## src/rtl/seg7_digit_monitor.sv

```systemverilog
// Seven-segment bus monitor: debounces the segment pattern, decodes it to a digit and
// checks that accepted digits step by +1 modulo 10, counting sequence and pattern errors.
module seg7_digit_monitor #(
  parameter int unsigned STABLE_CYCLES = 4,
  parameter int unsigned ERR_W         = 8
) (
  input  logic             i_clk,
  input  logic             i_rst,
  input  logic             i_en,
  input  logic             i_clear,
  input  logic [6:0]       i_segments,
  output logic [3:0]       o_digit,
  output logic             o_digit_stb,
  output logic             o_seq_err,
  output logic             o_bad_pat,
  output logic             o_locked,
  output logic [ERR_W-1:0] o_err_count
);

  localparam int unsigned CNT_W = (STABLE_CYCLES > 2) ? $clog2(STABLE_CYCLES) : 1;
  localparam logic [CNT_W-1:0] CNT_MAX = CNT_W'(STABLE_CYCLES - 1);

  localparam logic [0:0] StUnlocked = 1'b0;
  localparam logic [0:0] StLocked   = 1'b1;

  logic [6:0]       r_seg_q;
  logic [6:0]       r_last_pat;
  logic [CNT_W-1:0] r_cnt;
  logic [0:0]       r_state;
  logic [3:0]       r_digit;
  logic             r_digit_stb;
  logic             r_seq_err;
  logic             r_bad_pat;
  logic [ERR_W-1:0] r_err;

  logic [CNT_W-1:0] w_cnt_d;
  logic             w_accept;
  logic             w_dec_valid;
  logic [3:0]       w_dec_digit;
  logic [3:0]       w_exp_digit;
  logic [0:0]       w_state_d;
  logic [3:0]       w_digit_d;
  logic [6:0]       w_last_d;
  logic             w_stb_d;
  logic             w_seq_d;
  logic             w_bad_d;
  logic [ERR_W-1:0] w_err_d;

  always_comb begin
    w_dec_valid = 1'b1;
    w_dec_digit = 4'd0;
    case (r_seg_q)
      7'h3F:   w_dec_digit = 4'd0;
      7'h06:   w_dec_digit = 4'd1;
      7'h5B:   w_dec_digit = 4'd2;
      7'h4F:   w_dec_digit = 4'd3;
      7'h66:   w_dec_digit = 4'd4;
      7'h6D:   w_dec_digit = 4'd5;
      7'h7D:   w_dec_digit = 4'd6;
      7'h07:   w_dec_digit = 4'd7;
      7'h7F:   w_dec_digit = 4'd8;
      7'h6F:   w_dec_digit = 4'd9;
      default: w_dec_valid = 1'b0;
    endcase
  end

  // Counter value CNT_MAX means r_seg_q has been steady for STABLE_CYCLES samples.
  always_comb begin
    if (!i_en || i_clear || (i_segments != r_seg_q)) begin
      w_cnt_d = '0;
    end else if (r_cnt == CNT_MAX) begin
      w_cnt_d = r_cnt;
    end else begin
      w_cnt_d = r_cnt + 1'b1;
    end
  end

  assign w_accept    = i_en && !i_clear && (r_cnt == CNT_MAX) && (r_seg_q != r_last_pat);
  assign w_exp_digit = (r_digit == 4'd9) ? 4'd0 : r_digit + 4'd1;

  always_comb begin
    w_state_d = r_state;
    w_digit_d = r_digit;
    w_last_d  = r_last_pat;
    w_stb_d   = 1'b0;
    w_seq_d   = 1'b0;
    w_bad_d   = 1'b0;
    if (i_clear) begin
      w_state_d = StUnlocked;
      w_last_d  = 7'h00;
    end else if (w_accept) begin
      w_last_d = r_seg_q;
      if (w_dec_valid) begin
        w_digit_d = w_dec_digit;
        w_stb_d   = 1'b1;
        w_state_d = StLocked;
        w_seq_d   = (r_state == StLocked) && (w_dec_digit != w_exp_digit);
      end else if (r_seg_q == 7'h00) begin
        w_state_d = StUnlocked;
      end else begin
        w_bad_d   = 1'b1;
        w_state_d = StUnlocked;
      end
    end
  end

  always_comb begin
    if (i_clear) begin
      w_err_d = '0;
    end else if ((w_seq_d || w_bad_d) && (r_err != {ERR_W{1'b1}})) begin
      w_err_d = r_err + ERR_W'(1);
    end else begin
      w_err_d = r_err;
    end
  end

  always_ff @(posedge i_clk or posedge i_rst) begin
    if (i_rst) begin
      r_seg_q     <= 7'h00;
      r_last_pat  <= 7'h00;
      r_cnt       <= '0;
      r_state     <= StUnlocked;
      r_digit     <= 4'd0;
      r_digit_stb <= 1'b0;
      r_seq_err   <= 1'b0;
      r_bad_pat   <= 1'b0;
      r_err       <= '0;
    end else begin
      r_seg_q     <= i_segments;
      r_last_pat  <= w_last_d;
      r_cnt       <= w_cnt_d;
      r_state     <= w_state_d;
      r_digit     <= w_digit_d;
      r_digit_stb <= w_stb_d;
      r_seq_err   <= w_seq_d;
      r_bad_pat   <= w_bad_d;
      r_err       <= w_err_d;
    end
  end

  assign o_digit     = r_digit;
  assign o_digit_stb = r_digit_stb;
  assign o_seq_err   = r_seq_err;
  assign o_bad_pat   = r_bad_pat;
  assign o_locked    = (r_state == StLocked);
  assign o_err_count = r_err;

endmodule

```

## config.mk

```make
export PLATFORM = asap7
export DESIGN_NAME = seg7_digit_monitor
export DESIGN_NICKNAME = d
export VERILOG_FILES = /design/src/rtl/seg7_digit_monitor.sv
export SDC_FILE = /design/constraint.sdc
export NUM_CORES = 1
export LEC_CHECK = 0
export BUFFER_PORTS_ARGS = -buffer_cell BUFx4_ASAP7_75t_R
export CORE_ASPECT_RATIO = 1.75
export CORE_UTILIZATION = 35
export CORNER = TC
export DETAILED_ROUTE_END_ITERATION = 8
export SETUP_SLACK_MARGIN = 30.0
export SYNTH_ARGS = -nofsm -noshare
export SYNTH_HDL_FRONTEND = slang
export SYNTH_SLANG_ARGS = --single-unit
```

## constraint.sdc

```tcl
# times in ps, capacitances in fF
create_clock -name i_clk -period 440 [get_ports i_clk]
set_clock_uncertainty 10 [all_clocks]
set_input_delay 22 -clock i_clk [delete_from_list [all_inputs] [get_ports i_clk]]
set_output_delay 22 -clock i_clk [all_outputs]
set_load 10 [all_outputs]
```

=== Word-level counts from Yosys, hierarchy flattened ===
Cells that the tools add are included.
W data, S select, Z words.

* Register bits after elaboration: 32
* Logic and storage cells: 66
* Bits of input ports: 11

* Reduce and logical (&&, ||, !) cells: 15
* Muxes and demuxes: 21
* Eq/ne operators: 17
* Bitwise logic cells: 1
* $add $sub $neg: 3

{| class="wikitable"
|+ Operators by type and width
! kind !! number
|-
| $eq A7 B7 Y1 const B || 7
|-
| $pmux W4 S9 || 1
|-
| $mux W8 || 2
|-
| $eq A7 B3 Y1 const B || 2
|-
| $mux W7 || 2
|-
| $ne A7 B7 Y1 || 2
|-
| $mux W1 || 13
|-
| $reduce_or A10 Y1 || 1
|-
| $add A8 B1 Y8 const B || 1
|-
| $ne A8 B8 Y1 const B || 1
|-
| $eq A7 B6 Y1 const B || 1
|-
| $logic_not A7 Y1 || 1
|-
| $logic_and A1 B1 Y1 || 5
|-
| $add A4 B1 Y4 const B || 1
|-
| $eq A4 B4 Y1 const B || 1
|-
| $mux W2 || 2
|-
| $mux W4 || 1
|-
| $ne A4 B4 Y1 || 1
|-
| $reduce_bool A2 Y1 || 2
|-
| $logic_or A1 B1 Y1 || 3
|-
| $reduce_and A3 Y1 || 1
|-
| $add A2 B1 Y2 const B || 1
|-
| $eq A2 B2 Y1 const B || 1
|-
| $logic_not A1 Y1 || 2
|-
| other kinds (2) || 2
|}

=== Depth between registers and ports, before layout ===
Gate-level depths: netlist of run 1.

* Word-level depth: 11
* Gate-level depth with buffers: 11
* Gate-level depth less buffers: 8

=== Worst setup path after synthesis of run 1 ===
OpenSTA, ideal clock, no wires.

* Path type: register to register
* Start: reg r_digit[2] (netlist: o_digit[2])
* End: reg r_err[7] (netlist: o_err_count[7])
* Period minus slack after synthesis: 385.5 ps
* Setup slack: 54.5 ps
* Arrival: 348.6 ps
* Library setup time: 26.9 ps
* Path buffers: 1
* Data required time: 403.1 ps
* Cell stages (with the launch flop): 10
* Cells stage by stage: DFFASRHQNx1 > INVx1 > OA211x2 > AO21x1 > XNOR2x2 > AND3x1 > AO31x2 > BUFx6f > OR3x1 > OAI21x1

* Word-level cells in the longest chain between the ends: 10
* Elaborated cells on any way between the ends: 11

{| class="wikitable"
|+ RTL lines
! what !! RTL line !! text
|-
| from (decl) || 30 || <nowiki>logic [3:0] r_digit;</nowiki>
|-
| from (signal assigned) || 133 || <nowiki>r_digit <= w_digit_d;</nowiki>
|-
| $add A4 B1 Y4 / $eq A4 B4 Y1 (equally long branches) || 79 || <nowiki>assign w_exp_digit = (r_digit == 4'd9) ? 4'd0 : r_digit + 4'd1;</nowiki>
|-
| $mux W4 * || 79 ||
|-
| $ne A4 B4 Y1 * || 97 || <nowiki>w_seq_d = (r_state == StLocked) && (w_dec_digit != w_exp_digit);</nowiki>
|-
| $logic_and A1 B1 Y1 * || 97 ||
|-
| $mux W1 * || 93 || <nowiki>if (w_dec_valid) begin</nowiki>
|-
| $mux W1 * || 91 || <nowiki>end else if (w_accept) begin</nowiki>
|-
| $mux W1 * || 88 || <nowiki>if (i_clear) begin</nowiki>
|-
| $logic_or A1 B1 Y1 * || 110 || <nowiki>end else if ((w_seq_d || w_bad_d) && (r_err != {ERR_W{1'b1}})) begin</nowiki>
|-
| $logic_and A1 B1 Y1 * || 110 ||
|-
| $reduce_bool A2 Y1 (no line) * || -- ||
|-
| to (signal assigned) || 137 || <nowiki>r_err <= w_err_d;</nowiki>
|-
| to (decl) || 34 || <nowiki>logic [ERR_W-1:0] r_err;</nowiki>
|}

Mark *: on every way between the ends. The rest lies on a longest branch, timed or not.
A chain may end at the register's enable or synchronous reset.

=== Final worst setup path of run 1 ===
* Start: reg r_seg_q[0]
* End: reg r_err[6] (netlist: o_err_count[6])

* Word-level cells in the longest chain between the ends: 10
* Elaborated cells on any way between the ends: 28

{| class="wikitable"
|+ RTL lines
! what !! RTL line !! text
|-
| from (decl) || 26 || <nowiki>logic [6:0] r_seg_q;</nowiki>
|-
| from (signal assigned) || 129 || <nowiki>r_seg_q <= i_segments;</nowiki>
|-
| $eq A7 B7 Y1 / $eq A7 B3 Y1 (equally long branches) || 52 || <nowiki>case (r_seg_q)</nowiki>
|-
| $pmux W4 S9 || 52 ||
|-
| $ne A4 B4 Y1 || 97 ||
|-
| $logic_and A1 B1 Y1 || 97 ||
|-
| $mux W1 || 93 ||
|-
| $mux W1 || 91 ||
|-
| $mux W1 || 88 ||
|-
| $logic_or A1 B1 Y1 * || 110 ||
|-
| $logic_and A1 B1 Y1 * || 110 ||
|-
| $reduce_bool A2 Y1 (no line) * || -- ||
|}

Marks and branches as above.

==> results of run 1 <==
-- tightest hold or removal path: stages --
cell	delay [ps]
BUFx4	22
INVx1	9
OR5x1	23
AOI211x1	10
-- what timing repair did --
action / 4_1_cts / 5_1_grt
setup endpoints to repair: 0 / 5
hold buffers: 24 / 0
resized for setup: 0 / 0
setup buffers: 0 / 9
endpoints found under the hold margin: 35 / 0
-- metrics by stage --
stage	util, %	cells	setup WS (ps)
3_3_place_gp	43.56	342	34.18
5_1_grt	47.87	383	31.12
3_5_place_dp	43.56	342	32.38
2_1_floorplan	-	229	54.47
4_1_cts	46.76	374	32.11
6_report	47.87	383	42.15
-- registers in the layout, indices dropped and copies added (netlist names) --
name / count
r_seg_q: 7
o_seq_err: 1
o_err_count: 8
r_last_pat: 7
o_bad_pat: 1
r_cnt: 2
o_locked: 1
o_digit_stb: 1
o_digit: 4
-- worst paths after layout --
path,to,slack [ps],cells after the start
worst max-delay path,o_err_count[6],42,8
worst min-delay path,r_cnt[1],5,4
worst max register to register,o_err_count[6],42,8
worst min register to register,o_err_count[7],47,1
max in group asynchronous,r_last_pat[5],378,4
min in group asynchronous,o_err_count[0],14,4
-- routing by layer --
| metal | wire [um] | vias up |
|---|---|---|
| M6 | 0 | 0 |
| M7 | 0 | - |
| M4 | 26 | 23 |
| M2 | 172 | 1199 |
| M1 | - | 834 |
| M3 | 336 | 77 |
| M5 | 23 | 0 |
-- area by class of cell --
type                    instances  area share, %
clock buffers                   7          2.019
clock inverters                 1         0.1869
inverters                      27          3.028
multi-input cells             128          37.87
flip-flops and latches         32          31.10
well taps                      88          6.579
tie cells                      32          3.589
repair buffers                 68          15.63
-- logic make-up (layout without fill, tap and decap cells) --
| logic type | after synthesis | after routing | synth area share (%) |
|---|---|---|---|
| AO/OA/AOI/OAI | 47 | 47 | 19.40 |
| AND/OR/NAND/NOR | 62 | 62 | 20.40 |
| flip-flops | 32 | 32 | 41.39 |
| other | 1 | 32 | 0.1493 |
| buffers and inverters | 37 | 103 | 8.060 |
| XOR/XNOR | 19 | 19 | 10.60 |
-- power by group through the flow --
stage	logic [W]	clock network, W	registers [W]
after floorplan	0.0000202	0	0.0000550
after global placement	0.0000227	0	0.0000574
after detailed placement	0.0000228	0	0.0000574
after CTS	0.0000264	0.0000646	0.0000559
after global routing	0.0000316	0.0000679	0.0000543
final	0.0000301	0.0000633	0.0000543
-- layout by cell type, fill, tap and decap left out, types with 2 or more instances in the layout --
cell type,Yosys,final
OR4x1,6,6
DFFASRHQNx1,32,32
AND3x1,9,9
AND5x1,3,3
BUFx2,1,25
AO21x1,8,8
INVx1,27,27
OAI21x1,14,14
BUFx3,3,16
NOR2x1,5,5
XNOR2x1,3,3
OR2x2,8,8
OA21x2,5,5
BUFx4,0,31
NOR3x1,3,3
AO31x2,2,2
BUFx6f,5,2
XNOR2x2,15,15
TIEHIx1,1,32
AOI21x1,4,4
OA211x2,6,6
AOI211x1,3,3
OR3x1,14,14
NAND2x1,4,4
AND2x2,4,4
AND4x1,4,4
AO221x1,2,2
==> results.md, run 1 <==
* Total CTS buffers at 5
* Crit Path Class: reg2reg
* CP startpoint: r_seg_q[0]
* Worst endpoint required time at 470 ps
* Aggregate routed wire length at 559 um
* Critical Path End Type: register
* Multi-input gate area at 14.77 um^2
* Filler cell count in the final layout at 447
* Worst setup SP type: register
* Leakage power at 29.76 nW
* Clock power frac at 42.8%
* Top-area cell type share of the netlist area at 41.39%
* Placed cell areas at 35.49 um^2
* Fmax at 2.513 GHz
* Overall routing resource usage at 5.969%
* Crit Path Max Fanout at 15
* Distinct cells, synth at 33
* Worst path bufs/invs at 0
* Dominant cell type by area after synthesis: DFFASRHQNx1
* Syn Area/Cell at 0.1480 um^2
* Internal at 0.0001008 W
* Area of the mapped netlist at 29.31 um^2
* Post-DP HPWL at 431.3 um
* Reg area at 12.13 um^2
* Worst R2R Start: r_seg_q[0]
* Final period util at 90.42%
* Slew @ Worst Pin at 96.31 ps
* Sw frac at 31.68%
* Ports at 27
* M3 global-route usage at 14.46%
* Share of cells above drive strength 1 at 39.32%
* Fin. max-slew vios at 0
* Pwr/cell area at 3785 nW/um^2
* Synth top area cells: DFFASRHQNx1, XNOR2x2, OAI21x1
* Post-synth top flop: DFFASRHQNx1
* Cell area after layout at 39.00 um^2
* Fin. Hold Viols at 0
* Slowest cell delay on critical path at 88 ps
* Most numerous cell in the Yosys netlist: DFFASRHQNx1
* Yosys warnings at 1
* Post-synthesis cell count at 198
* Relative slew slack at 69.90%
* DR pass1 iterations at 2
* Vias after detailed routing at 2133
* Port Buf Inserts at 26
* Rows at 44
* Grt peak-use layer: M3
* Full die area at 125.8 um^2
* Hold_sp: i_en
* GRT M2 Usage at 9.511%
* Hold Worst Slack at 5.320 ps
* First-pass GRT wire length at 943 um
* H-tree depth at 2
* Antenna cells at 0
* Min-Delay Path Class: in2reg
* Grt ovf at 0
* Yosys reg bits at 32
* Die Wd at 8.917 um
* Clk buf depth at 2
* Net Switching at 0.00004677 W
* Vias in the first global route at 2129
* Std-Cell Core Area at 81.47 um^2
* Initial Util at 35.97%
* Largest net degree at the start of global routing at 33
* Die extent in y at 14.11 um
* Post-route minimum period at 397.9 ps
* Routed vias/inst at 5.569
* DRC viols at 0
* M4 Use GR at 1.935%
* Final setup TNS at 0 ps
* CP max-delay cell: DFFASRHQNx1
* Run status: finished clean
* Wire per inst at 1.460 um
* Max-Cap Viols at 0
* Overall Power at 0.0001476 W
* CP delay by family, top: simple AND/OR/NAND/NOR gates
* Sequential Power Share at 36.8%
* Peak VDD IR at 1.434 mV
* TritonCTS clock tree: done
* Iteration-0 DRC Markers at 15
* Remaining antenna violation count at 0
* Crit-path cells: NOR2x1 -> AND5x1 -> OR3x1 -> XNOR2x2 -> AND3x1 -> AO31x2 -> OA211x2 -> OR2x2
* Synth-to-layout area growth at 33.08%
* Unrepaired setup endpoints after global routing: false
* Part of the power in combinational logic at 20.4%
* Reg clk slew, reported paths at 21 ps
* Net count, final at 305
* # setup viols final at 0
* Root Buffer: BUFx4
* Worst path arrival time at 428 ps
* Skew-Pair Late Insertion Delay at 56 ps
* Async SR Flop Fraction at 100.0%
* Top post-synthesis cells by count: DFFASRHQNx1, INVx1, XNOR2x2
* Clk sinks at 32
* Seq/Total Area, Yosys at 41.39%
* GP Congestion at 0.4991
No activity file was read; power rests on OpenSTA's default activity.
==> run 2: changes to the inputs <==
- REMOVE_ABC_BUFFERS: not set -> 1
==> results.md, run 2 (synthesis gave the netlist of run 1 again) <==
* Largest net degree at the start of global routing at 33 (unchanged)
* Relative slew slack at 70.23% (+0.33 points)
* Placed cell areas at 35.40 um^2 (-0.25%)
* Slowest cell delay on critical path at 78 ps (-10 ps)
* Antenna cells at 0 (unchanged)
* Top cell by count, worst path: AO31x2
* Most frequent cells in the layout: DFFASRHQNx1, TIEHIx1, BUFx4
* Final Core Density at 48.03% (+0.16 points)
* H-tree depth at 2 (unchanged)
* First-pass GRT wire length at 922 um (-2.2%)
* Die extent in y at 14.11 um (unchanged)
* CTS resizes at 0 (unchanged)
* Post-DP HPWL at 426.6 um (-1.1%)
* Critical Path End Type: register
* Initial Util at 35.97% (unchanged)
* Grt ovf at 0 (unchanged)
* Ports at 27 (unchanged)
* CP max-delay cell: DFFASRHQNx1
* Rows at 44 (unchanged)
* Max reg flops at 8 (unchanged)
* Min-Delay Path Class: in2async
* Post-route minimum period at 393.3 ps (-4.507 ps)
* Worst endpoint required time at 467 ps (-3 ps)
* Filler cell count in the final layout at 452 (+1.1%)
* Fin. Hold Viols at 2 (+2)
* Clk sinks at 32 (unchanged)
* Synth-to-layout area growth at 33.53%
* Wire per inst at 1.466 um (+0.45%)
* Unrepaired setup endpoints after global routing: false
* Root Buffer: BUFx4
* Remaining antenna violation count at 0 (unchanged)
* Slew @ Worst Pin at 95.27 ps (-1.042 ps)
* Crit-path cells: BUFx3 -> XNOR2x1 -> AND3x1 -> AO21x1 -> AO31x2 -> OA21x2 -> AO31x2 -> OA211x2 -> OR2x2
* TritonCTS clock tree: done
* Iteration-0 DRC Markers at 24 (+9)
* GP Congestion at 0.5003 (+0.24%)
* DRC viols at 0 (unchanged)
* Cell area after layout at 39.13 um^2 (+0.34%)
* Reg clk slew, reported paths at 19 ps (-2 ps)
* Std-Cell Core Area at 81.47 um^2 (unchanged)
* Failing checks: hold timing
* Final Non-Filler Cells at 384 (+0.26%)
* Vias in the first global route at 2064 (-3.1%)
* Pwr/cell area at 3699 nW/um^2 (-2.3%)
* Run status: finished, violations left
* Placed Cells at 341 (-0.29%)
* Clk buf depth at 2 (unchanged)
* Net count, final at 306 (+0.33%)
* Full die area at 125.8 um^2 (unchanged)
* Crit Path Class: reg2reg
* Overall routing resource usage at 5.821% (-0.15 points)
* Crit Path Max Fanout at 15 (unchanged)
* Die Wd at 8.917 um (unchanged)
* Total CTS buffers at 5 (unchanged)
* Final period util at 89.40% (-1.0 points)
* Share of cells above drive strength 1 at 39.53% (+0.20 points)
* Routed vias/inst at 5.544 (-0.45%)
* Max-Cap Viols at 0 (unchanged)
* Worst setup SP type: register
* Fin. max-slew vios at 0 (unchanged)
* Hold Worst Slack at -0.4630 ps (-5.783 ps)
* Leakage power at 29.92 nW (+0.54%)
* Aggregate routed wire length at 563 um (+0.72%)
* Port Buf Inserts at 26 (unchanged)
* Worst path arrival time at 421 ps (-7 ps)
* Peak VDD IR at 1.197 mV (-16%)
* Vias after detailed routing at 2129 (-0.19%)
* Final setup TNS at 0 ps (unchanged)
* # setup viols final at 0 (unchanged)
* Fmax at 2.542 GHz (+1.1%)
* Skew-Pair Late Insertion Delay at 54 ps (-2 ps)
* DR pass1 iterations at 3 (+1)
run 2: changes by cell type in the layout (fill, tap and decap cells not counted):
cell / change
BUFx10: -1
BUFx3: +1
BUFx6f: +1
BUFx8: +1
INVx3: -1
run 2: what timing repair did:
item                       CTS  global route
hold buffers                21             2
hold endpoints to repair    16             2
setup buffers                6             6
setup endpoints to repair    2             8
pin swaps                    0             0
run 2: area by class of cell:
| type | count | area, um^2 | share of cell area (%) |
|---|---|---|---|
| multi-input cells | 128 | 14.77 | 37.74 |
| flip-flops and latches | 32 | 12.13 | 31.00 |
| repair buffers | 69 | 6.255 | 15.98 |
| well taps | 88 | 2.566 | 6.557 |
| tie cells | 32 | 1.400 | 3.577 |
| inverters | 27 | 1.181 | 3.018 |
| clock buffers | 8 | 0.8311 | 2.124 |
run 2: power breakdown:
part           leakage [nW]  internal (W)  switching, W
Clock                 0.972     0.0000325     0.0000273
Combinational          24.2     0.0000155     0.0000155
Sequential             4.79     0.0000526    0.00000136
Total                  29.9      0.000101     0.0000441
run 2: worst paths after layout:
path / start / to / slack, ps / depth (start not counted)
worst max-delay path: r_seg_q[6] / o_err_count[6] / 47 / 9
worst max register to register: r_seg_q[6] / o_err_count[6] / 47 / 9
worst min register to register: o_err_count[7] / o_err_count[7] / 47 / 1
max in group asynchronous: i_rst / r_seg_q[4] / 395 / 3
min in group i_clk: i_segments[4] / r_seg_q[4] / 4 / 3
worst min-delay path: i_rst / r_last_pat[0] / -0.5 / 3
run 2: worst max-delay path: cells and delay by family (launching register included):
kind,cells,cell delay (ps)
DFF,1,78
and+or+nand+nor,2,52
buffers and inverters,1,31
AOI/OAI and AO/OA,5,180
xor gates and xnor gates,1,21
run 2: metal layers:
metal / vias up / wire [um] / global-route usage, %
M1: 838 / - / -
M4: 21 / 26 / 1.735
M7: - / 0 / 0
M6: 0 / 0 / 0
M3: 73 / 347 / 14.38
M5: 0 / 14 / 1.811
M2: 1197 / 175 / 9.805
run 2: per-stage QoR:
| step | total power (W) | worst slack (ps) |
|---|---|---|
| 2_1_floorplan | 0.00007273 | 13.62 |
| 3_3_place_gp | 0.00007993 | 35.17 |
| 3_5_place_dp | 0.00008002 | 29.10 |
| 4_1_cts | 0.0001443 | 31.87 |
| 5_1_grt | 0.0001504 | 35.24 |
| 6_report | 0.0001447 | 46.65 |
==> run 3: changes to the inputs <==
- CORE_ASPECT_RATIO: 1.75 -> 0.75
- HOLD_SLACK_MARGIN: not set -> 10.0
- PLACE_DENSITY: not set -> 0.58
==> results.md, run 3 (synthesis gave the netlist of run 1 again) <==
* Fmax at 2.568 GHz (+1.0%)
* Worst Slack Setup Final at 50.65 ps (+4.002 ps)
* Slowest cell delay on critical path at 63 ps (-16 ps)
* Max-Cap Viols at 0 (unchanged)
* Leakage power at 29.80 nW (-0.40%)
* Clk sinks at 32 (unchanged)
* Ports at 27 (unchanged)
* Unrepaired setup endpoints after global routing: false
* CP max-delay cell: DFFASRHQNx1
* Die Wd at 12.57 um (+41%)
* DR WL M4 at 33 um (+27%)
* Worst path arrival time at 412 ps (-9 ps)
* Cell area after layout at 38.17 um^2 (-2.5%)
* DRC viols at 0 (unchanged)
* Iteration-0 DRC Markers at 49 (+100%)
* Vias after detailed routing at 2086 (-2.0%)
* Initial Util at 35.54% (-0.43 points)
* Port Buf Inserts at 26 (unchanged)
* Hold Worst Slack at 12.12 ps (+12.58 ps)
* Placed cell areas at 34.26 um^2 (-3.2%)
* M3 routed WL at 246 um (-29%)
* Total CTS buffers at 5 (unchanged)
* Grt ovf at 0 (unchanged)
* Relative slew slack at 65.73% (-4.5 points)
* Full die area at 124.7 um^2 (-0.84%)
* Critical Path End Type: register
* Multi-input gate area at 14.77 um^2 (unchanged)
* Remaining antenna violation count at 0 (unchanged)
* TritonCTS clock tree: done
* Final setup TNS at 0 ps (unchanged)
* Reg clk slew, reported paths at 31 ps (+12 ps)
* First-pass GRT wire length at 879 um (-4.7%)
* Crit Path Class: reg2reg
* Routed vias/inst at 5.909 (+6.6%)
* Fin. max-slew vios at 0 (unchanged)
* Pwr/cell area at 3571 nW/um^2 (-3.4%)
* Filler cell count in the final layout at 408 (-9.7%)
* Root Buffer: BUFx2
* Vias in the first global route at 1901 (-7.9%)
* CTS resizes at 0 (unchanged)
* Fin. Hold Viols at 0 (-2)
* Worst setup SP type: register
* Crit-path cells: BUFx6f -> AND4x1 -> AND2x2 -> AO221x1 -> XNOR2x2 -> OAI22x1 -> AO31x2 -> OA211x2 -> AO21x1
* # setup viols final at 0 (unchanged)
* Final period util at 88.49% (-0.91 points)
* Net count, final at 305 (-0.33%)
* Peak VDD IR at 1.255 mV (+4.8%)
* Aggregate routed wire length at 531 um (-5.7%)
* Share of cells above drive strength 1 at 39.32% (-0.20 points)
* Setup WS pre-CTS at 30.70 ps (+1.598 ps)
* DR pass1 iterations at 4 (+1)
* Die extent in y at 9.925 um (-30%)
* Run status: finished clean
* Largest net degree at the start of global routing at 33 (unchanged)
* Wire per inst at 1.504 um (+2.6%)
* Reg area at 12.13 um^2 (unchanged)
* Post-route minimum period at 389.3 ps (-4.003 ps)
* Skew-Pair Late Insertion Delay at 51 ps (-3 ps)
* H-tree depth at 2 (unchanged)
* GP Congestion at 0.5371 (+7.4%)
* Crit Path Max Fanout at 15 (unchanged)
* Max reg flops at 8 (unchanged)
* Std-Cell Core Area at 82.45 um^2 (+1.2%)
* Antenna cells at 0 (unchanged)
* Clk buf depth at 2 (unchanged)
* Post-DP HPWL at 392 um (-8.1%)
* Worst endpoint required time at 462 ps (-5 ps)
* Rows at 29 (-34%)
* Min-Delay Path Class: in2reg
* Synth-to-layout area growth at 30.25%
* DRT M2 WL at 237 um (+35%)
* Slew @ Worst Pin at 109.7 ps (+14.41 ps)
* Most frequent cells in the layout: BUFx2, DFFASRHQNx1, TIEHIx1
* Overall routing resource usage at 5.373% (-0.45 points)
## run 3: what timing repair did
item	4_1_cts	5_1_grt
endpoints found under the setup margin	2	8
hold buffers	25	0
setup buffers	3	9
hold endpoints to repair	50	0
## run 3: worst paths after layout
kind | start | endpoint | slack, ps | depth (start not counted)
worst min-delay path | i_clear | r_last_pat[1] | 12 | 4
worst max-delay path | r_seg_q[6] | o_err_count[2] | 51 | 9
max in group asynchronous | i_rst | o_locked | 366 | 4
worst min register to register | o_err_count[7] | o_err_count[7] | 45 | 1
worst max register to register | r_seg_q[6] | o_err_count[2] | 51 | 9
min in group asynchronous | i_rst | o_err_count[3] | 13 | 4
## run 3: power by group
part	total, W	switching (W)	internal, W
Clock	0.0000518	0.0000282	0.0000236
Sequential	0.0000536	0.00000126	0.0000523
Combinational	0.0000309	0.0000152	0.0000157
## run 3: area by class of cell
type                            instances  share of cell area [%]
Multi-Input combinational cell        128                   38.69
Timing Repair Buffer                   68                   16.54
Inverter                               27                   3.094
Sequential cell                        32                   31.78
Tie cell                               32                   3.667
Clock buffer                            8                   1.795
Tap cell                               58                   4.431
## run 3: stage by stage
| step | utilization [%] | cells | power, W |
|---|---|---|---|
| floorplan | - | 219 | 0.00007273 |
| global placement | 41.56 | 308 | 0.00007916 |
| detailed placement | 41.56 | 308 | 0.00007917 |
| CTS | 44.99 | 344 | 0.0001353 |
| global route | 46.30 | 353 | 0.0001413 |
| finish | 46.30 | 353 | 0.0001363 |
## run 3: layer usage
layer / GRT usage [%] / part of all wire (%) / vias up
M7: 0 / 0 / -
M6: 0 / 0 / 0
M4: 1.945 / 6.2 / 16
M2: 12.81 / 45 / 1161
M5: 1.237 / 2.4 / 0
M3: 10.22 / 46 / 76
M1: - / - / 833
## run 3: worst max-delay path, delay by kind of cell (launching register included)
family	cells	cell delay (ps)
AO/OA/AOI/OAI	5	163
buffers and inverters	1	24
XOR/XNOR	1	40
AND/OR/NAND/NOR	2	68
flip-flops	1	63
